Note: the PDK is modified. The flow below ran on ASAP7 with modified .lib files, in which the cells' delays, pin capacitances and power were randomly rescaled. The results are therefore not those of the original ASAP7. The other PDK files (.lef, .gds, wire RC) are unchanged.

`src/rtl/ic_fill_ctrl_if.sv`:
```
// Signal bundle joining the fetch cache, the miss-fill sequencer
// and the shared memory arbiter.
interface ic_fill_ctrl_if;
    logic         ic_miss;
    logic [14:0]  ic_miss_addr;
    logic         ic_flush;
    logic         mem_req;
    logic [14:0]  mem_addr;
    logic         mem_gnt;
    logic         mem_rvalid;
    logic [31:0]  mem_rdata;
    logic [255:0] ic_fill_data;
    logic         ic_miss_ack;
    logic         ic_fill_busy;

    modport master (
        input  ic_miss,
        input  ic_miss_addr,
        input  ic_flush,
        input  mem_gnt,
        input  mem_rvalid,
        input  mem_rdata,
        output mem_req,
        output mem_addr,
        output ic_fill_data,
        output ic_miss_ack,
        output ic_fill_busy
    );

    modport slave (
        output ic_miss,
        output ic_miss_addr,
        output ic_flush,
        output mem_gnt,
        output mem_rvalid,
        output mem_rdata,
        input  mem_req,
        input  mem_addr,
        input  ic_fill_data,
        input  ic_miss_ack,
        input  ic_fill_busy
    );
endinterface

```
`src/rtl/ic_fill_ctrl.sv`:
```
// Instruction-cache miss-fill sequencer: requests a 32 B line from the
// memory arbiter, assembles eight 32-bit beats and strobes the cache fill.
module ic_fill_ctrl #(
    parameter int BEATS = 8
) (
    input  logic           clk,
    input  logic           rst_n,
    ic_fill_ctrl_if.master bus
);
    typedef enum logic [2:0] {
        IDLE, REQ, XFER, DRAIN, FILL, DONE
    } state_t;

    state_t       state;
    state_t       state_nxt;
    logic [2:0]   cnt;
    logic [14:0]  addr_q;
    logic [255:0] line_q;
    logic         beat_vld;
    logic [31:0]  beat_data;
    logic         burst;
    logic         take;
    logic         last_beat;
    logic         unused_ok;

    assign burst     = (state == XFER) || (state == DRAIN);
    assign take      = beat_vld && burst;
    assign last_beat = take && (cnt == 3'(BEATS - 1));
    assign unused_ok = ^bus.ic_miss_addr[4:0];

    always_ff @(posedge clk or negedge rst_n) begin
        if (!rst_n) begin
            state <= IDLE;
        end else begin
            state <= state_nxt;
        end
    end

    always_comb begin
        state_nxt = state;
        unique case (state)
            IDLE: begin
                if (bus.ic_miss && !bus.ic_flush) state_nxt = REQ;
            end
            REQ: begin
                // a grant commits the burst even when a flush lands with it
                if (bus.mem_gnt) state_nxt = bus.ic_flush ? DRAIN : XFER;
                else if (bus.ic_flush) state_nxt = IDLE;
            end
            XFER: begin
                if (last_beat) state_nxt = bus.ic_flush ? IDLE : FILL;
                else if (bus.ic_flush) state_nxt = DRAIN;
            end
            DRAIN: begin
                if (last_beat) state_nxt = IDLE;
            end
            FILL:    state_nxt = DONE;
            DONE:    state_nxt = IDLE;
            default: state_nxt = IDLE;
        endcase
    end

    always_comb begin
        bus.mem_req      = 1'b0;
        bus.ic_miss_ack  = 1'b0;
        bus.ic_fill_busy = 1'b1;
        unique case (state)
            IDLE:    bus.ic_fill_busy = 1'b0;
            REQ:     bus.mem_req = 1'b1;
            FILL:    bus.ic_miss_ack = 1'b1;
            default: ;
        endcase
    end

    // beats are staged one cycle before being merged into the line
    always_ff @(posedge clk or negedge rst_n) begin
        if (!rst_n) begin
            beat_vld  <= 1'b0;
            beat_data <= '0;
        end else begin
            beat_vld  <= bus.mem_rvalid && burst;
            beat_data <= bus.mem_rdata;
        end
    end

    always_ff @(posedge clk or negedge rst_n) begin
        if (!rst_n) begin
            addr_q <= '0;
            line_q <= '0;
            cnt    <= '0;
        end else begin
            if (state == IDLE && state_nxt == REQ) begin
                addr_q <= {bus.ic_miss_addr[14:5], 5'b0};
                line_q <= '0;
            end
            if (state == REQ && bus.mem_gnt) begin
                cnt <= '0;
            end else if (take) begin
                cnt <= cnt + 3'd1;
            end
            if (take && state == XFER) begin
                line_q[{cnt, 5'b0} +: 32] <= beat_data;
            end
        end
    end

    assign bus.mem_addr     = addr_q;
    assign bus.ic_fill_data = line_q;
endmodule

```
`src/flat_wrapper.sv`:
```
// flat-port wrapper written by rule: the top's interface ports become plain ports
module ic_fill_ctrl_flat 
#(
    parameter int BEATS = 8
)
  (clk, rst_n, bus_ic_miss, bus_ic_miss_addr, bus_ic_flush, bus_mem_gnt, bus_mem_rvalid, bus_mem_rdata, bus_mem_req, bus_mem_addr, bus_ic_fill_data, bus_ic_miss_ack, bus_ic_fill_busy);
  ic_fill_ctrl_if bus_i ();
  input  logic clk;
  input  logic rst_n;
  input wire logic [$bits(bus_i.ic_miss)-1:0] bus_ic_miss;
  input wire logic [$bits(bus_i.ic_miss_addr)-1:0] bus_ic_miss_addr;
  input wire logic [$bits(bus_i.ic_flush)-1:0] bus_ic_flush;
  input wire logic [$bits(bus_i.mem_gnt)-1:0] bus_mem_gnt;
  input wire logic [$bits(bus_i.mem_rvalid)-1:0] bus_mem_rvalid;
  input wire logic [$bits(bus_i.mem_rdata)-1:0] bus_mem_rdata;
  output wire logic [$bits(bus_i.mem_req)-1:0] bus_mem_req;
  output wire logic [$bits(bus_i.mem_addr)-1:0] bus_mem_addr;
  output wire logic [$bits(bus_i.ic_fill_data)-1:0] bus_ic_fill_data;
  output wire logic [$bits(bus_i.ic_miss_ack)-1:0] bus_ic_miss_ack;
  output wire logic [$bits(bus_i.ic_fill_busy)-1:0] bus_ic_fill_busy;
  assign bus_i.ic_miss = bus_ic_miss;
  assign bus_i.ic_miss_addr = bus_ic_miss_addr;
  assign bus_i.ic_flush = bus_ic_flush;
  assign bus_i.mem_gnt = bus_mem_gnt;
  assign bus_i.mem_rvalid = bus_mem_rvalid;
  assign bus_i.mem_rdata = bus_mem_rdata;
  assign bus_mem_req = bus_i.mem_req;
  assign bus_mem_addr = bus_i.mem_addr;
  assign bus_ic_fill_data = bus_i.ic_fill_data;
  assign bus_ic_miss_ack = bus_i.ic_miss_ack;
  assign bus_ic_fill_busy = bus_i.ic_fill_busy;
  ic_fill_ctrl #(.BEATS(BEATS)) u_core (.clk(clk), .rst_n(rst_n), .bus(bus_i));
endmodule
```
`config.mk`:
```
export PLATFORM = asap7
export DESIGN_NAME = ic_fill_ctrl_flat
export DESIGN_NICKNAME = d
export VERILOG_FILES = /design/src/rtl/ic_fill_ctrl_if.sv /design/src/rtl/ic_fill_ctrl.sv /design/src/flat_wrapper.sv
export SDC_FILE = /design/constraint.sdc
export NUM_CORES = 1
export LEC_CHECK = 0
export BUFFER_PORTS_ARGS = -buffer_cell BUFx2_ASAP7_75t_R
export CAP_MARGIN = 30
export CORE_MARGIN = 1
export CORE_UTILIZATION = 50
export CORNER = WC
export DETAILED_ROUTE_END_ITERATION = 12
export PLACE_DENSITY = 0.8
export SLEW_MARGIN = 30
export SYNTH_ARGS = -nofsm -noshare
export SYNTH_HDL_FRONTEND = slang
export SYNTH_SLANG_ARGS = --single-unit
export WC_NLDM_LIB_FILES = /design/modified/asap7sc7p5t_AO_RVT_SS_nldm_211120.lib /design/modified/asap7sc7p5t_INVBUF_RVT_SS_nldm_220122.lib /design/modified/asap7sc7p5t_OA_RVT_SS_nldm_211120.lib /design/modified/asap7sc7p5t_SIMPLE_RVT_SS_nldm_211120.lib /design/modified/asap7sc7p5t_SEQ_RVT_SS_nldm_220123.lib
```
`constraint.sdc`:
```
# times in ps, capacitances in fF
create_clock -name clk -period 370 [get_ports clk]
set_input_delay 18.5 -clock clk [delete_from_list [all_inputs] [get_ports clk]]
set_output_delay 18.5 -clock clk [all_outputs]
set_load 2 [all_outputs]
```
`asap7_excerpts/config.mk`:
```
# Excerpt of asap7/config.mk
# A value set with ?= is a default, which the design's own settings replace.
export DONT_USE_CELLS          = *x1p*_ASAP7* *xp*_ASAP7*
export DONT_USE_CELLS          += SDF* ICG*
export MIN_ROUTING_LAYER       ?= M2
export MIN_CLK_ROUTING_LAYER   ?= M4
export MAX_ROUTING_LAYER       ?= M7
```
`asap7_excerpts/tech.lef`:
```
# Excerpt of asap7/lef/asap7_tech_1x_201209.lef
LAYER M2
  TYPE ROUTING ;
  DIRECTION HORIZONTAL ;
  WIDTH 0.018 ;
  PITCH 0.045 0.036 ;
END M2
LAYER M3
  TYPE ROUTING ;
  DIRECTION VERTICAL ;
  PITCH 0.036 ;
  WIDTH 0.018 ;
END M3
LAYER M4
  TYPE ROUTING ;
  DIRECTION HORIZONTAL ;
  PITCH 0.048 ;
  WIDTH 0.024 ;
END M4
LAYER M5
  TYPE ROUTING ;
  DIRECTION VERTICAL ;
  PITCH 0.048 ;
  WIDTH 0.024 ;
END M5
LAYER M6
  TYPE ROUTING ;
  DIRECTION HORIZONTAL ;
  PITCH 0.064 ;
  WIDTH 0.032 ;
END M6
LAYER M7
  TYPE ROUTING ;
  DIRECTION VERTICAL ;
  PITCH 0.064 ;
  WIDTH 0.032 ;
  TYPE ROUTING ;
  DIRECTION VERTICAL ;
END M7
# Excerpt of asap7/lef/asap7sc7p5t_28_R_1x_220121a.lef
SITE asap7sc7p5t
  CLASS CORE ;
  SIZE 0.054 BY 0.270 ;
END asap7sc7p5t
```
`asap7_excerpts/setRC.tcl`:
```
# Excerpt of asap7/setRC.tcl
# kohm/um and fF/um, for estimates until the routed wires are extracted.
set_layer_rc -layer M2 -resistance 4.62311E-02 -capacitance 1.84542E-01
set_layer_rc -layer M3 -resistance 3.63251E-02 -capacitance 1.53955E-01
set_layer_rc -layer M4 -resistance 2.03083E-02 -capacitance 1.89434E-01
set_layer_rc -layer M5 -resistance 1.93005E-02 -capacitance 1.71593E-01
set_layer_rc -layer M6 -resistance 1.18619E-02 -capacitance 1.76146E-01
set_layer_rc -layer M7 -resistance 1.25311E-02 -capacitance 1.47030E-01
set_wire_rc -signal -resistance 3.23151E-02 -capacitance 1.73323E-01
set_wire_rc -clock -resistance 5.13971E-02 -capacitance 1.44549E-01
```
`asap7_excerpts/modified/cells.lib`:
```
/* Modified .lib (not the original ASAP7 values) */
/* Excerpt of the modified library that the flow read. It holds, for a selection of cell families,
   the type with the most total area after synthesis of the first run. It also covers part of the
   worst setup path after synthesis of the first run. Delay tables are given for some arcs of that
   path, cut to the rows and columns near its slews and loads. Where several tables fit an arc's
   edges, the slowest sets its delay; tables that set no delay on this path are left out. Further
   tables are examples, with their first few index points only. All files have the units and
   conditions of the first. Other cells, attributes and tables are omitted. */
/* /design/modified/asap7sc7p5t_AO_RVT_SS_nldm_211120.lib (modified) */
library (asap7sc7p5t_AO_RVT_SS_nldm_211120) {
  delay_model : table_lookup;
  capacitive_load_unit (1,ff);
  leakage_power_unit : "1pW";
  time_unit : "1ps";
  voltage_unit : "1V";
  input_threshold_pct_fall : 50;
  input_threshold_pct_rise : 50;
  nom_voltage : 0.63;
  output_threshold_pct_fall : 50;
  output_threshold_pct_rise : 50;
  slew_lower_threshold_pct_fall : 10;
  slew_lower_threshold_pct_rise : 10;
  slew_upper_threshold_pct_fall : 90;
  slew_upper_threshold_pct_rise : 90;
  lu_table_template (delay_template_7x7_x1) {
    variable_1 : input_net_transition;
    variable_2 : total_output_net_capacitance;
  }
  cell (AO21x1_ASAP7_75t_R) {
    area : 0.08748;
    leakage_power () {
      value : 1260.5;
    }
    pin (Y) {
      direction : output;
      function : "(A1 * A2) + (B)";
      timing () {
        related_pin : "A1";
        timing_sense : positive_unate;
        timing_type : combinational;
        cell_rise (delay_template_7x7_x1) {
          index_1 ("5, 10");
          index_2 ("0.72, 1.44");
          values ( \
            "16.6807, 20.2302", \
            "17.5343, 21.0859" \
          );
        }
      }
    }
    pin (A1) {
      direction : input;
      capacitance : 0.483636;
    }
    pin (A2) {
      direction : input;
      capacitance : 0.496557;
    }
    pin (B) {
      direction : input;
      capacitance : 0.497393;
    }
  }
}
/* /design/modified/asap7sc7p5t_INVBUF_RVT_SS_nldm_220122.lib (modified) */
library (asap7sc7p5t_INVBUF_RVT_SS_nldm_211120) {
  lu_table_template (delay_template_7x7_x1) {
    variable_1 : input_net_transition;
    variable_2 : total_output_net_capacitance;
  }
  power_lut_template (power_template_7x7_x1) {
    variable_1 : input_transition_time;
    variable_2 : total_output_net_capacitance;
  }
  cell (BUFx12f_ASAP7_75t_R) {
    area : 0.26244;
    pin (Y) {
      direction : output;
      function : "A";
      timing () {
        related_pin : "A";
        timing_sense : positive_unate;
        timing_type : combinational;
        cell_fall (delay_template_7x7_x1) {
          index_1 ("10, 20");
          index_2 ("5.76, 11.52");
          values ( \
            "17.849, 20.2783", \
            "20.3415, 22.7781" \
          );
        }
      }
    }
    pin (A) {
      direction : input;
      capacitance : 1.87118;
    }
  }
  cell (BUFx2_ASAP7_75t_R) {
    area : 0.0729;
    leakage_power () {
      value : 1716.17;
    }
    pin (Y) {
      direction : output;
      function : "A";
    }
    pin (A) {
      direction : input;
      capacitance : 0.43559;
    }
  }
  cell (BUFx6f_ASAP7_75t_R) {
    area : 0.1458;
    pin (Y) {
      direction : output;
      function : "A";
      timing () {
        related_pin : "A";
        timing_sense : positive_unate;
        timing_type : combinational;
        cell_fall (delay_template_7x7_x1) {
          index_1 ("10, 20, 40, 80");
          index_2 ("2.88, 5.76, 11.52, 23.04");
          values ( \
            "17.7276, 20.0502, 23.9588, 30.9621", \
            "20.1657, 22.5347, 26.4867, 33.4833", \
            "24.9822, 27.3673, 31.2985, 38.2702", \
            "32.0745, 34.639, 38.8048, 45.9372" \
          );
        }
      }
    }
    pin (A) {
      direction : input;
      capacitance : 0.962546;
    }
  }
  cell (INVx1_ASAP7_75t_R) {
    area : 0.04374;
    leakage_power () {
      value : 523.297;
    }
    pin (Y) {
      direction : output;
      function : "!A";
      timing () {
        related_pin : "A";
        timing_sense : negative_unate;
        timing_type : combinational;
        cell_rise (delay_template_7x7_x1) {
          index_1 ("5, 10, 20");
          index_2 ("0.72, 1.44, 2.88");
          values ( \
            "6.45842, 9.50515, 15.5212", \
            "7.60858, 10.6763, 16.6992", \
            "9.8865, 13.0187, 19.0551" \
          );
        }
      }
      internal_power () {
        related_pin : "A";
        rise_power (power_template_7x7_x1) {
          index_1 ("5, 10");
          index_2 ("0.72, 1.44, 2.88");
          values ( \
            "0.0853318, 0.0866491, 0.0875855", \
            "0.0828925, 0.0847701, 0.085874" \
          );
        }
      }
    }
    pin (A) {
      direction : input;
      capacitance : 0.648218;
    }
  }
}
/* /design/modified/asap7sc7p5t_OA_RVT_SS_nldm_211120.lib (modified) */
library (asap7sc7p5t_OA_RVT_SS_nldm_211120) {
  lu_table_template (delay_template_7x7_x1) {
    variable_1 : input_net_transition;
    variable_2 : total_output_net_capacitance;
  }
  power_lut_template (power_template_7x7_x1) {
    variable_1 : input_transition_time;
    variable_2 : total_output_net_capacitance;
  }
  cell (OAI22x1_ASAP7_75t_R) {
    area : 0.1458;
    leakage_power () {
      value : 1927.3;
    }
    pin (Y) {
      direction : output;
      function : "(!A1 * !A2) + (!B1 * !B2)";
      timing () {
        related_pin : "A2";
        timing_sense : negative_unate;
        timing_type : combinational;
        when : "(!A1 * B1 * !B2)";
        cell_rise (delay_template_7x7_x1) {
          index_1 ("10, 20");
          index_2 ("0.72, 1.44");
          values ( \
            "9.75403, 12.628", \
            "11.4476, 14.2653" \
          );
        }
      }
      internal_power () {
        related_pin : "B2";
        when : "(!A1 * A2 * !B1)";
        rise_power (power_template_7x7_x1) {
          index_1 ("5, 10, 20");
          index_2 ("0.72, 1.44");
          values ( \
            "0.225259, 0.225973", \
            "0.222513, 0.222878", \
            "0.220216, 0.219438" \
          );
        }
      }
    }
    pin (A1) {
      direction : input;
      capacitance : 0.877872;
    }
    pin (A2) {
      direction : input;
      capacitance : 1.00106;
    }
    pin (B1) {
      direction : input;
      capacitance : 0.801155;
    }
    pin (B2) {
      direction : input;
      capacitance : 0.924238;
    }
  }
}
/* /design/modified/asap7sc7p5t_SIMPLE_RVT_SS_nldm_211120.lib (modified) */
library (asap7sc7p5t_SIMPLE_RVT_SS_nldm_211120) {
  lu_table_template (delay_template_7x7_x1) {
    variable_1 : input_net_transition;
    variable_2 : total_output_net_capacitance;
  }
  cell (AND2x2_ASAP7_75t_R) {
    area : 0.08748;
    leakage_power () {
      value : 1897.11;
    }
    pin (Y) {
      direction : output;
      function : "(A * B)";
      timing () {
        related_pin : "A";
        timing_sense : positive_unate;
        timing_type : combinational;
        cell_rise (delay_template_7x7_x1) {
          index_1 ("5, 10, 20");
          index_2 ("1.44, 2.88, 5.76");
          values ( \
            "20.1154, 24.1488, 31.2528", \
            "21.1291, 25.1605, 32.2694", \
            "22.9913, 27.0101, 34.1168" \
          );
        }
      }
    }
    pin (A) {
      direction : input;
      capacitance : 0.371422;
    }
    pin (B) {
      direction : input;
      capacitance : 0.407022;
    }
  }
  cell (NAND2x1_ASAP7_75t_R) {
    area : 0.08748;
    leakage_power () {
      value : 989.303;
    }
    pin (Y) {
      direction : output;
      function : "(!A) + (!B)";
      timing () {
        related_pin : "A";
        timing_sense : negative_unate;
        timing_type : combinational;
        cell_rise (delay_template_7x7_x1) {
          index_1 ("5, 10");
          index_2 ("0.72, 1.44");
          values ( \
            "10.8693, 14.3158", \
            "12.0632, 15.5393" \
          );
        }
      }
    }
    pin (A) {
      direction : input;
      capacitance : 0.943397;
    }
    pin (B) {
      direction : input;
      capacitance : 0.942933;
    }
  }
  cell (NOR2x1_ASAP7_75t_R) {
    area : 0.08748;
    leakage_power () {
      value : 1217.28;
    }
    pin (Y) {
      direction : output;
      function : "(!A * !B)";
      timing () {
        related_pin : "A";
        timing_sense : negative_unate;
        timing_type : combinational;
        cell_rise (delay_template_7x7_x1) {
          index_1 ("5, 10");
          index_2 ("0.72, 1.44");
          values ( \
            "10.598, 14.132", \
            "11.8384, 15.3987" \
          );
        }
      }
    }
    pin (A) {
      direction : input;
      capacitance : 0.949607;
    }
    pin (B) {
      direction : input;
      capacitance : 0.965211;
    }
  }
  cell (OR3x1_ASAP7_75t_R) {
    area : 0.08748;
    pin (Y) {
      direction : output;
      function : "(A) + (B) + (C)";
      timing () {
        related_pin : "A";
        timing_sense : positive_unate;
        timing_type : combinational;
        cell_fall (delay_template_7x7_x1) {
          index_1 ("10, 20");
          index_2 ("1.44, 2.88, 5.76");
          values ( \
            "32.112, 38.3452, 49.0328", \
            "33.6387, 39.8627, 50.5656" \
          );
        }
      }
    }
    pin (A) {
      direction : input;
      capacitance : 0.439343;
    }
    pin (B) {
      direction : input;
      capacitance : 0.408722;
    }
    pin (C) {
      direction : input;
      capacitance : 0.409139;
    }
  }
  cell (OR5x1_ASAP7_75t_R) {
    area : 0.11664;
    leakage_power () {
      value : 480.127;
    }
    pin (Y) {
      direction : output;
      function : "(A) + (B) + (C) + (D) + (E)";
    }
    pin (A) {
      direction : input;
      capacitance : 0.386446;
    }
    pin (B) {
      direction : input;
      capacitance : 0.347791;
    }
    pin (C) {
      direction : input;
      capacitance : 0.346555;
    }
    pin (D) {
      direction : input;
      capacitance : 0.347579;
    }
    pin (E) {
      direction : input;
      capacitance : 0.377336;
    }
  }
  cell (TIEHIx1_ASAP7_75t_R) {
    area : 0.04374;
    leakage_power () {
      value : 0.58683;
    }
    pin (H) {
      direction : output;
      function : "1";
    }
  }
  cell (XNOR2x2_ASAP7_75t_R) {
    area : 0.16038;
    leakage_power () {
      value : 2230.37;
    }
    pin (Y) {
      direction : output;
      function : "(A * B) + (!A * !B)";
      timing () {
        related_pin : "A";
        timing_sense : positive_unate;
        timing_type : combinational;
        when : "B";
        cell_rise (delay_template_7x7_x1) {
          index_1 ("5, 10");
          index_2 ("1.44, 2.88, 5.76");
          values ( \
            "29.9701, 35.5011, 45.0577", \
            "31.2139, 36.7468, 46.3043" \
          );
        }
      }
    }
    pin (A) {
      direction : input;
      capacitance : 1.03752;
    }
    pin (B) {
      direction : input;
      capacitance : 0.98761;
    }
  }
}
/* /design/modified/asap7sc7p5t_SEQ_RVT_SS_nldm_220123.lib (modified) */
library (asap7sc7p5t_SEQ_RVT_SS_nldm_220123) {
  lu_table_template (delay_template_7x7) {
    variable_1 : input_net_transition;
    variable_2 : total_output_net_capacitance;
  }
  power_lut_template (passive_power_template_7x1) {
    variable_1 : input_transition_time;
  }
  cell (DFFASRHQNx1_ASAP7_75t_R) {
    area : 0.37908;
    leakage_power () {
      value : 3323.64;
    }
    pin (QN) {
      direction : output;
      function : "IQN";
      timing () {
        related_pin : "CLK";
        timing_sense : non_unate;
        timing_type : rising_edge;
        cell_fall (delay_template_7x7) {
          index_1 ("5, 10, 20");
          index_2 ("0.72, 1.44");
          values ( \
            "42.583, 47.5402", \
            "43.554, 48.5223", \
            "45.5159, 50.4717" \
          );
        }
      }
    }
    pin (CLK) {
      direction : input;
      capacitance : 0.347186;
      internal_power () {
        when : "(!D * !RESETN * !SETN * !QN)";
        rise_power (passive_power_template_7x1) {
          index_1 ("5, 10, 20");
          values ( \
            "0.146465, 0.14538, 0.143662" \
          );
        }
      }
    }
    pin (D) {
      direction : input;
      capacitance : 0.422249;
    }
    pin (RESETN) {
      direction : input;
      capacitance : 0.56322;
    }
    pin (SETN) {
      direction : input;
      capacitance : 0.821128;
    }
    ff (IQN,IQNN) {
      clear : "!SETN";
      clocked_on : "CLK";
      next_state : "!D";
      preset : "!RESETN";
    }
  }
}
```
The following results are with the modified .lib, not the original.
* Word-level counts from Yosys, hierarchy flattened
Index checks and enable logic that the tools add are counted.
** Storage, ports and cells
- Flip-flop bits (word level) :: 305
- Output and inout bits :: 274
** Operators by class
- Add/subtract/negate cells :: 2
- Equal/unequal tests :: 6
- Shifts and indexed selects :: 2
- Muxes and demuxes :: 17
- Reduce and logical (&&, ||, !) cells :: 11
** Operators with widths (count)
- $mux 256 :: 2
- $bwmux 256 :: 1
- $shift 32x10->256 const A :: 1
- $shiftx 32x10->256 :: 1
- $mux 3 :: 9
- $pmux 3 s5 :: 1
- $neg 8->10 :: 1
- $logic_and 1x1->1 :: 7
- $eq 3x1->1 const B :: 2
- $eq 3x2->1 const B :: 2
- $eq 3x3->1 const B :: 2
- $mux 1 :: 4
- $add 3x1->3 const B :: 1
- $logic_not 3->1 :: 1
- $reduce_bool 2->1 :: 1
- $logic_not 1->1 :: 1
- $logic_or 1x1->1 :: 1

* Longest topological paths before layout
Gate-level depths: netlist of the first run.
- Depth in word-level cells :: 11
- Mapped depth :: 7
- Mapped depth without buffers :: 4

* Worst setup path after synthesis of the first run
No wires, ideal clock.
- Path kind :: register -> register
- Start :: register u_core.state[1]
- End :: register u_core.line_q[10] (netlist: u_core.bus.ic_fill_data[10])
- Arrival :: 207.2 ps
- Required time :: 351.5 ps
- Path slack :: 144.3 ps
- Cell stages (with the launch flop) :: 7
- Path buffers :: 3
- Period minus slack after synthesis :: 225.7 ps
- Path through :: DFFASRHQNx1 -> BUFx6f -> OR3x1 -> OR5x1 -> BUFx6f -> BUFx12f -> OAI22x1
** Between the ends
- Word-level cells in the longest chain between the ends :: 11
** Ends and longest elaborated chain
- start: declaration :: line ic_fill_ctrl.sv:14 : state_t state;
- start signal: assignment :: line ic_fill_ctrl.sv:35 : state <= state_nxt;
- $eq 3x2->1, on equally long branches :: line ic_fill_ctrl.sv:26, ic_fill_ctrl.sv:41, ic_fill_ctrl.sv:101
- $logic_or 1x1->1 :: line ic_fill_ctrl.sv:26 : assign burst = (state == XFER) || (state == DRAIN);
- $logic_and 1x1->1 :: line ic_fill_ctrl.sv:27 : assign take = beat_vld && burst;
- $logic_and 1x1->1 :: line ic_fill_ctrl.sv:28 : assign last_beat = take && (cnt == 3'(BEATS - 1));
- $mux 3, on equally long branches :: line ic_fill_ctrl.sv:55, ic_fill_ctrl.sv:51
- $pmux 3 s5 :: line ic_fill_ctrl.sv:41 : unique case (state)
- $eq 3x1->1 :: line ic_fill_ctrl.sv:92 : if (state == IDLE && state_nxt == REQ) begin
- $logic_and 1x1->1 :: line ic_fill_ctrl.sv:92
- $mux 256 :: line ic_fill_ctrl.sv:92
- $bwmux 256 :: line ic_fill_ctrl.sv:102 : line_q[{cnt, 5'b0} +: 32] <= beat_data;
- $mux 256 (*) :: line ic_fill_ctrl.sv:101 : if (take && state == XFER) begin
- end signal: indexed assignment :: line ic_fill_ctrl.sv:102
- end: declaration :: line ic_fill_ctrl.sv:18 : logic [255:0] line_q;
Every way passes the cells marked *; elsewhere a longest branch is shown, timed or not.
A chain may end at the register's enable or synchronous reset.

* Final worst setup path of the first run
- Start :: register u_core.state[0]
- End :: register u_core.line_q[175] (netlist: u_core.bus.ic_fill_data[175])
The elaborated chain is that of the path after synthesis.

* Cells and area after synthesis of the first run, for the excerpt's cell types
** Instances and area
- DFFASRHQNx1 :: count 305, area 115.619 µm²
- OAI22x1 :: count 256, area 37.325 µm²
- INVx1 :: count 278, area 12.160 µm²
- BUFx2 :: count 42, area 3.062 µm²
- BUFx12f :: count 6, area 1.575 µm²
- AO21x1 :: count 17, area 1.487 µm²
- AND2x2 :: count 14, area 1.225 µm²
- NAND2x1 :: count 9, area 0.787 µm²
- BUFx6f :: count 3, area 0.437 µm²
- OR5x1 :: count 3, area 0.350 µm²
- NOR2x1 :: count 3, area 0.262 µm²
- OR3x1 :: count 2, area 0.175 µm²
- XNOR2x2 :: count 1, area 0.160 µm²
- TIEHIx1 :: count 1, area 0.044 µm²
- types not in the excerpt (12) :: count 80, area 8.106 µm²
- total :: count 1020, area 182.775 µm²

* Worst setup path after synthesis of the first run, arc by arc
No wires, ideal clock.
** Launch
- Path kind :: register -> register
- Clock arrival at the launching flip-flop :: 0.0 ps
** Arcs
- DFFASRHQNx1 :: arc CLK -> QN, transitions rise -> fall, input transition 0.0 ps, fanout 1, output load 0.96 fF, arc delay 43.3 ps, arrival at the output 43.3 ps
- BUFx6f :: arc A -> Y, transitions fall -> fall, input transition 20.3 ps, fanout 9, output load 4.22 fF, arc delay 21.3 ps, arrival at the output 64.6 ps
- OR3x1 :: arc A -> Y, transitions fall -> fall, input transition 10.2 ps, fanout 4, output load 2.42 fF, arc delay 36.4 ps, arrival at the output 101.0 ps
- OR5x1 :: arc E -> Y, transitions fall -> fall, input transition 24.5 ps, fanout 1, output load 0.96 fF, arc delay 53.0 ps, arrival at the output 154.0 ps
- BUFx6f :: arc A -> Y, transitions fall -> fall, input transition 19.9 ps, fanout 5, output load 7.61 fF, arc delay 23.8 ps, arrival at the output 177.8 ps
- BUFx12f :: arc A -> Y, transitions fall -> fall, input transition 14.0 ps, fanout 10, output load 9.99 fF, arc delay 20.6 ps, arrival at the output 198.4 ps
- OAI22x1 :: arc A2 -> Y, transitions fall -> rise, input transition 11.6 ps, fanout 1, output load 0.42 fF, arc delay 8.8 ps, arrival at the output 207.2 ps
** End of the path
- Arrival :: 207.2 ps
- Required time :: 351.5 ps
- Path slack :: 144.3 ps

The following results are with the modified .lib, not the original.
==> results_dict.tcl, run 1 <==
set metrics [dict create \
    outcome "finished, final reports clean" \
    synth_seq_cells 305 \
    maxCapViolCount 0 \
    die_w_um 21.1 \
    cts_setup_buffers 0 \
    track_usage_pct 12.5 \
    drc 0 \
    netlist_instances 1020 \
    cts.path.max_buffers 3 \
    synth_compound_area_share_pct 21.5 \
    core_area_um2 360 \
    drt_wl_total_um 4730 \
    nets 1853 \
    multiInputGateArea_um2 44.5 \
    ios 327 \
    clock_sinks 305 \
    tightest_slew_ps 200 \
    finalSetupTns_ps 0 \
    drive_above_1_share_pct 34.5 \
    synthXorXnorAreaFrac_pct 0.0877 \
    finClkSkew_ps 6.33 \
    power_density_nw_per_um2 11100 \
    rows 70 \
    grt_pass1_vias 12400 \
    place.gp.congestion 0.593 \
    synthArstFlopShare_pct 100 \
    yosysSeqAreaShare_pct 63.3 \
    synthAdderAreaFrac_pct 0 \
    ys.flop_type "DFFASRHQNx1" \
    finalSetupViolCount 0 \
    ys_types 26 \
    drtPass1Iterations 4 \
    worst_hold_slack_ps 5.27 \
    min_period_ps 293 \
    yosysMostFrequentCell "DFFASRHQNx1" \
    relSlewSlack_pct 37.4 \
    path_class "flip-flop to flip-flop" \
    synth_simple_gate_area_share_pct 2.67 \
    cts_hold_buf 163 \
    clk_latency_ps 89 \
    placed_area_um2 217 \
    dp_cells 1714 \
    rsz0062_at_grt "false" \
    grt.overflow.total 0 \
    htreeDepth 2 \
    synth_comb_area_leader "compound AO/OA/AOI/OAI gates" \
    ys_top_cells_by_count "305 x DFFASRHQNx1, 278 x INVx1, 256 x OAI22x1" \
    portBuffers 316 \
    seq_area_um2 116 \
    fmax_mhz 3410 \
    die_y_um 21.1 \
    hp-class "input port to flip-flop" \
    crit_required_ps 450 \
    vias_per_cell 6.98 \
    cp_max_fo 17 \
    fillers 1585 \
    fin_crit_sh_pct 79.2 \
    place_hpwl_um 3180 \
    antennaDiodeCount 0 \
    synth_area_per_cell_um2 0.179 \
    critical_path_arrival_ps 374 \
    clk_pin_slew_worst_paths_ps 14 \
    max-vdd-ir-drop_mv 2.84 \
    grt_max_degree 102 \
    dr_total_vias 13700 \
    end_kind "flip-flop" \
    final_cell_area_um2 240 \
    wl_per_cell_um 2.41 \
    syn_to_final_growth_pct 31.4 \
    fin_cells 1962 \
    design.die.area_um2 446 \
    cts_made_buffers 38 \
    total_power_mw 2.68 \
    synth_area_leaders "DFFASRHQNx1 63%, OAI22x1 20%, INVx1 6.7%, BUFx2 1.7%, BUFx4f 1.5%" \
    drt-initial-drc-count 401 \
    start_kind "flip-flop" \
    start_util_pct 50.7 \
    root_buffer "BUFx4" \
    leakage_nw 1910 \
    syn_area_um2 183 \
    grt_pass1_wl_um 7060 \
    yosysTopAreaCell "DFFASRHQNx1" \
    ant_nets 0 \
    hold_viol_final 0 \
    synth_top_area_share_pct 63.3 \
    cts_tree "built" \
    slew_violations 0 \
    yosysWarnings 1 \
]
power breakdown:
| group | leakage (nW) | internal (mW) | total, mW | switching, mW |
|---|---|---|---|---|
| clock | 150 | 0.259 | 0.483 | 0.224 |
| sequential | 569 | 0.835 | 1.13 | 0.294 |
| combinational | 1190 | 0.448 | 1.06 | 0.614 |
| total | 1910 | 1.54 | 2.68 | 1.13 |
metal layers:
metal  vias up  routed length (um)  GRT usage (%)
M1        4522                   -              -
M2        7463                1400           27.9
M3        1435                2400           26.3
M4         264                 710           3.76
M5           2                 211           3.41
M6           0                   6              0
M7           -                   0              0
registers in the layout, summed over array words and instances (netlist names):
| register | flops |
|---|---|
| u_core.bus.mem_addr | 10 |
| u_core.cnt | 3 |
| u_core.beat_data | 32 |
| u_core.beat_vld | 1 |
| u_core.bus.ic_fill_data | 256 |
| u_core.state | 3 |
stage by stage:
stage	utilization (%)	setup WS [ps]
floorplan	-	144
global placement	60.2	87.0
detailed placement	60.2	83.8
CTS	66.1	79.1
global route	66.6	66.0
finish	66.6	76.9
critical path: stages, from the launching register on:
cell	delay (ps)
DFFASRHQNx1	78
AND5x1	73
AO21x2	68
BUFx6f	43
OAI22x1	12
area by class of cell:
class / count / area share [%]
Tap cell: 140 / 1.70
Tie cell: 310 / 5.65
Multi-Input combinational cell: 330 / 18.5
Timing Repair Buffer: 537 / 17.1
Clock inverter: 3 / 0.0729
Inverter: 278 / 5.06
Clock buffer: 59 / 3.72
Sequential cell: 305 / 48.2
cells by family (layout without fill, tap and decap cells):
family,count (synthesis),count (layout)
buffers and inverters,383,877
xor gates and xnor gates,1,1
other,2,310
and+or+nand+nor,51,51
DFF,305,305
AOI/OAI and AO/OA,278,278
path summary, 6_finish.rpt:
check	cells past startpoint	startpoint	slack, ps	endpoint
worst max-delay path	4	u_core.state[0]	77	u_core.bus.ic_fill_data[175]
worst min-delay path	5	bus_mem_rdata[20]	5	u_core.beat_data[20]
worst max register to register	4	u_core.state[0]	77	u_core.bus.ic_fill_data[175]
worst min register to register	1	u_core.bus.ic_fill_data[158]	41	u_core.bus.ic_fill_data[158]
max in group asynchronous	6	rst_n	270	u_core.bus.ic_fill_data[175]
min in group asynchronous	5	rst_n	12	u_core.bus.mem_addr[8]
placed cells by master (no fill, tap or decap), drive strengths merged:
master / synthesis / layout
AND2: 14 / 14
AND3: 9 / 9
AND4: 3 / 3
AND5: 3 / 3
AO21: 17 / 17
AO32: 2 / 2
BUF: 105 / 596
DFFASRHQN: 305 / 305
INV: 278 / 281
NAND2: 9 / 9
NOR2: 3 / 3
OA21: 2 / 2
OAI21: 1 / 1
OAI22: 256 / 256
OR2: 3 / 3
OR3: 2 / 2
OR4: 2 / 2
OR5: 3 / 3
TIEHI: 1 / 305
TIELO: 1 / 5
XNOR2: 1 / 1
No activity file was read; power rests on OpenSTA's default activity.
==> run 2: changes to the inputs <==
Settings changed: ABC_AREA set to 1.
Clock period 370 ps to 300 ps, I/O delays scaled along.
The following results are with the modified .lib, not the original.
==> run 2 against run 1 <==
Worst hold slack worse by 1.6 ps. Clock skew is 0.51 ps higher. Core utilization is 0.40 points lower. Register-to-register slack worse by 37 ps. Wire length is 0.76% higher. Sequential share of layout area is 0.79 points lower. Die area is 1.3% higher. First-iteration DRC count is 2.7% higher. Area after synthesis is 1.5% higher. Power is 16% higher. Largest cell class unchanged.
==> results_dict.tcl, run 2 <==
set metrics [dict create \
    outcome "finished, final reports clean" \
    maxCapViolCount 0 \
    critical_path_arrival_ps 246 \
    yosysMostFrequentCell "DFFASRHQNx1" \
    track_usage_pct 12.5 \
    place.gp.congestion 0.580 \
    fillers 1578 \
    cpPeakStageDelay_ps 52 \
    antennaDiodeCount 0 \
    critical_path.n_buffers_inverters 3 \
    portBuffers 316 \
    place_hpwl_um 3160 \
    finalSetupViolCount 0 \
    wl_per_cell_um 2.38 \
    wl_m2_um 1430 \
    leakage_nw 2060 \
    path_class "flip-flop to output port" \
    dr_wl_m4_um 736 \
    highest_layer "M5" \
    die_w_um 21.3 \
    root_buffer "BUFx4" \
    cp_max_fo 11 \
    core_area_um2 369 \
    drt_wl_total_um 4770 \
    dp_cells 1728 \
    routed-wl-m3_um 2400 \
    syn_to_final_growth_pct 31.6 \
    grt_max_degree 109 \
    start_kind "flip-flop" \
    drive_above_1_share_pct 35.1 \
    grt_pass1_vias 12700 \
    finalSetupTns_ps 0 \
    grt.overflow.total 0 \
    min_period_ps 261 \
    htreeDepth 2 \
    fin_cells 2005 \
    vias_per_cell 6.79 \
    total_power_mw 3.12 \
    clk_pin_slew_worst_paths_ps 15 \
    tightest_slew_ps 122 \
    synth_seq_cells 305 \
    hp-class "input port to flip-flop" \
    dr_total_vias 13600 \
    max-vdd-ir-drop_mv 3.53 \
    switchingPower_mw 1.36 \
    start_util_pct 50.3 \
    ys.flop_type "DFFASRHQNx1" \
    syn_area_um2 185 \
    crit_required_ps 285 \
    fmax_mhz 3830 \
    path_delay_family "buffers and inverters" \
    yosysTopAreaCell "DFFASRHQNx1" \
    slew_violations 0 \
    ys_top_cells_by_count "305 x DFFASRHQNx1, 276 x INVx1, 256 x OAI22x1" \
    synthArstFlopShare_pct 100 \
    multiInputGateArea_um2 45.9 \
    ant_nets 0 \
    combPwrFrac_pct 39.6 \
    clkPwrFrac_pct 18.6 \
    rows 71 \
    largest_reg_flops 256 \
    swShare_pct 43.6 \
    yosysWarnings 1 \
    design.die.area_um2 452 \
    cts.path.max_buffers 3 \
    p_int_mw 1.76 \
    ios 327 \
    rsz0062_at_grt "false" \
    drt-initial-drc-count 412 \
    ys_types 24 \
    finClkSkew_ps 6.84 \
    fin_crit_sh_pct 87.1 \
    power.share.sequential_pct 41.7 \
    drtPass1Iterations 4 \
    hold_viol_final 0 \
    clk_latency_ps 90 \
    cts_made_buffers 37 \
    die_y_um 21.3 \
    final_cell_area_um2 244 \
    cts_setup_buffers 0 \
    end_kind "output port" \
    cts_tree "built" \
    yosysSeqAreaShare_pct 62.3 \
    grt_pass1_wl_um 7180 \
    relSlewSlack_pct 61.8 \
    placed_area_um2 219 \
    crit_path_top_delay_cell "DFFASRHQNx1" \
    crit_chain "BUFx3, NAND3x1, INVx1, BUFx2" \
    clock_sinks 305 \
    nets 1896 \
    layout_common_cells "541 x BUFx2, 305 x DFFASRHQNx1, 305 x TIEHIx1, 276 x INVx1, 256 x OAI22x1" \
    synth_top_area_share_pct 62.3 \
    netlist_instances 1012 \
    seq_area_um2 116 \
    synth_area_leaders "DFFASRHQNx1 62%, OAI22x1 20%, INVx1 6.5%, BUFx12f 3.4%, BUFx2 2.5%" \
    power_density_nw_per_um2 12800 \
    final_common_cell "BUFx2" \
    synth_area_per_cell_um2 0.183 \
    drc 0 \
]
==> run 2: worst reg2reg max path, delay by kind of cell, from the launching register on <==
family / cells / stage delay, ps
simple gates: 2 / 45
compound gates: 1 / 44
flops: 1 / 60
buf+inv: 3 / 91
==> run 2: area by class of cell <==
type                            count  share of cell area, %
Multi-Input combinational cell    333                   18.8
Clock inverter                      2                 0.0478
Inverter                          279                   5.02
Clock buffer                       57                   3.53
Timing Repair Buffer              577                   18.0
Tie cell                          310                   5.55
Sequential cell                   305                   47.4
Tap cell                          142                   1.70
==> run 2: routing by layer <==
metal	up-vias	global-route usage, %
M1	4591	-
M2	7443	27.9
M3	1350	25.9
M4	239	4.44
M5	0	3.54
M6	0	0
M7	-	0
==> run 2: worst paths after layout <==
| check | startpoint | end | slack [ps] | cells past startpoint |
|---|---|---|---|---|
| worst min-delay path | bus_ic_miss | u_core.bus.ic_fill_data[229] | 4 | 5 |
| worst max register to register | u_core.state[1] | u_core.bus.ic_fill_data[177] | 40 | 6 |
| max in group asynchronous | rst_n | u_core.bus.ic_fill_data[12] | 188 | 7 |
| min in group asynchronous | rst_n | u_core.bus.ic_fill_data[160] | 19 | 6 |
| worst min register to register | u_core.bus.ic_fill_data[22] | u_core.bus.ic_fill_data[22] | 40 | 1 |
| worst max-delay path | u_core.state[0] | bus_ic_miss_ack | 39 | 4 |
==> run 2: logic make-up (layout without fill, tap and decap cells) <==
group | Yosys count | after routing | synth area share (%)
buf+inv | 372 | 915 | 12.9
other cells | 2 | 310 | 0.0472
simple gates | 50 | 50 | 3.00
compound gates | 282 | 282 | 21.7
flops | 305 | 305 | 62.3
xor+xnor | 1 | 1 | 0.0865
==> run 2: timing repair <==
action                                  CTS  global route
endpoints found under the hold margin   187             6
hold buffers                            214             3
endpoints found under the setup margin    0             0
==> run 2: power groups by stage <==
| stage | combinational [mW] | clock, mW | sequential (mW) |
|---|---|---|---|
| after detailed placement | 1.18 | 0 | 1.30 |
| after floorplan | 0.808 | 0 | 1.22 |
| final | 1.24 | 0.580 | 1.30 |
| after global routing | 1.31 | 0.613 | 1.32 |
| after CTS | 1.23 | 0.580 | 1.29 |
| after global placement | 1.16 | 0 | 1.29 |
==> run 2: stage by stage <==
stage / hold WS [ps] / utilization (%) / setup slack (ps)
global placement: 21.8 / 59.4 / 52.7
CTS: 0.257 / 66.1 / 36.2
finish: 3.70 / 66.2 / 38.8
detailed placement: 21.9 / 59.4 / 48.0
global route: -0.359 / 66.2 / 26.2
floorplan: 0.0284 / - / 81.8
==> run 3: changes to the inputs <==
Settings changed: GPL_TIMING_DRIVEN set to 0, REMOVE_ABC_BUFFERS set to 1.
The following results are with the modified .lib, not the original.
==> run 3 against run 2 <==
Worst hold slack worse by 1.4 ps. First-iteration DRC count down 17%. Final cell count increased by 2.5%. Combinational power grew 4%. Register-to-register slack worse by 38 ps. Sequential power barely moved.
==> results_dict.tcl, run 3 (synthesized netlist as in run 2, its figures left out) <==
set metrics [dict create \
    total_power_mw 3.23 \
    htreeDepth 2 \
    clkPwrFrac_pct 19.8 \
    track_usage_pct 13.5 \
    p_int_mw 1.84 \
    fmax_mhz 3360 \
    tightest_slew_ps 168 \
    place_hpwl_um 3560 \
    slew_violations 0 \
    crit_required_ps 368 \
    ios 327 \
    max-vdd-ir-drop_mv 3.52 \
    cpPeakStageDelay_ps 54 \
    drt-initial-drc-count 341 \
    wl_per_cell_um 2.47 \
    ant_nets 0 \
    pre_cts_ws_ps -80.3 \
    grt_pass1_vias 13200 \
    core_area_um2 369 \
    hp-class "input port to async pin" \
    portBuffers 316 \
    rsz0062_at_grt "true" \
    syn_to_final_growth_pct 36.9 \
    layout_common_cells "546 x BUFx2, 305 x DFFASRHQNx1, 305 x TIEHIx1, 276 x INVx1, 256 x OAI22x1" \
    design.die.area_um2 452 \
    drive_above_1_share_pct 36.9 \
    drc 0 \
    layout_setup_ws_ps 2.10 \
    cts_made_buffers 38 \
    swShare_pct 43.1 \
    power_density_nw_per_um2 12700 \
    critical_path_arrival_ps 366 \
    drtPass1Iterations 4 \
    cp_max_fo 11 \
    maxCapViolCount 0 \
    grt_pass1_wl_um 7690 \
    start_kind "flip-flop" \
    crit_path_top_delay_cell "DFFASRHQNx1" \
    die_y_um 21.3 \
    crit_chain "BUFx3, AND2x2, NAND3x1, OAI21x1, BUFx6f, BUFx6f, BUFx6f, OAI22x1" \
    seq_area_um2 116 \
    largest_reg_flops 256 \
    path_class "flip-flop to flip-flop" \
    fillers 1494 \
    clk_pin_slew_worst_paths_ps 14 \
    power.share.sequential_pct 40.1 \
    vias_per_cell 6.84 \
    cts_tree "built" \
    fin_crit_sh_pct 99.3 \
    combPwrFrac_pct 40.1 \
    clk_latency_ps 91 \
    dr_total_vias 14100 \
    grt.overflow.total 0 \
    final_common_cell "BUFx2" \
    finalSetupViolCount 0 \
    finClkSkew_ps 6.36 \
    drt_wl_total_um 5070 \
    outcome "finished, final reports clean" \
    switchingPower_mw 1.39 \
    cpMostUsedCell "BUFx6f" \
    nets 1940 \
    min_period_ps 298 \
    place.gp.congestion 0.564 \
    relSlewSlack_pct 47.3 \
    multiInputGateArea_um2 46.3 \
    die_w_um 21.3 \
    end_kind "flip-flop" \
    antennaDiodeCount 0 \
    clock_sinks 305 \
    start_util_pct 50.3 \
    cts.path.max_buffers 3 \
    hold_viol_final 0 \
    utilization_pct 68.9 \
    grt_max_degree 84 \
    leakage_nw 2360 \
    rows 71 \
    root_buffer "BUFx4" \
]
==> run 3: path summary, 6_finish.rpt <==
path	start	endpoint	slack [ps]	cells past startpoint
min	rst_n	u_core.bus.ic_fill_data[123]	2	5
min reg2reg	u_core.bus.ic_fill_data[23]	u_core.bus.ic_fill_data[23]	40	1
max	u_core.state[0]	u_core.bus.ic_fill_data[52]	2	8
min in group clk	bus_ic_miss	u_core.bus.ic_fill_data[61]	7	6
max reg2reg	u_core.state[0]	u_core.bus.ic_fill_data[52]	2	8
max in group asynchronous	rst_n	u_core.bus.ic_fill_data[116]	165	7
==> run 3: repair_timing <==
item,in CTS,in global routing
endpoints found under the setup margin,244,17
gates resized for setup,3,0
cloned,1,0
pin swaps,2,1
hold buffers,220,0
setup buffers,5,1
endpoints found under the hold margin,276,0
==> run 3: power by group through the flow <==
stage / logic [mW] / registers, mW / clock network [mW]
after global placement: 1.16 / 1.29 / 0
after global routing: 1.37 / 1.32 / 0.674
after floorplan: 0.721 / 1.25 / 0
final: 1.29 / 1.30 / 0.640
after CTS: 1.28 / 1.29 / 0.639
after detailed placement: 1.22 / 1.30 / 0
==> run 3: worst max-delay path: cells and delay by family, from the launching register on <==
kind / cells / cell delay (ps)
buffers and inverters: 4 / 113
AOI/OAI and AO/OA: 2 / 35
DFF: 1 / 54
and+or+nand+nor: 2 / 67
==> run 3: per-layer routing <==
layer  vias to the layer above  global-route usage [%]  routed length [um]
M1                        4686                       -                   -
M2                        7764                    29.7                1520
M3                        1345                    28.2                2560
M4                         260                    4.87                 785
M5                           0                    3.44                 204
M6                           0                       0                   0
M7                           -                       0                   0
==> run 3: final cells by class <==
cell class                      count  area share (%)
Tap cell                          142            1.63
Tie cell                          310            5.34
Timing Repair Buffer              619            20.5
Clock buffer                       66            3.96
Multi-Input combinational cell    334            18.2
Inverter                          279            4.82
Sequential cell                   305            45.5
==> run 3: per-stage QoR <==
stage                     setup TNS [ps]  cell area [um2]  hold slack [ps]  std cells
final                                  0              254             2.30       2055
after global routing               -31.6              254            0.157       2055
after CTS                              0              254             1.69       2054
after detailed placement           -8465              227             21.9       1762
after global placement           -100131              215             21.8       1685
after floorplan                    -8408              187           0.0284       1227
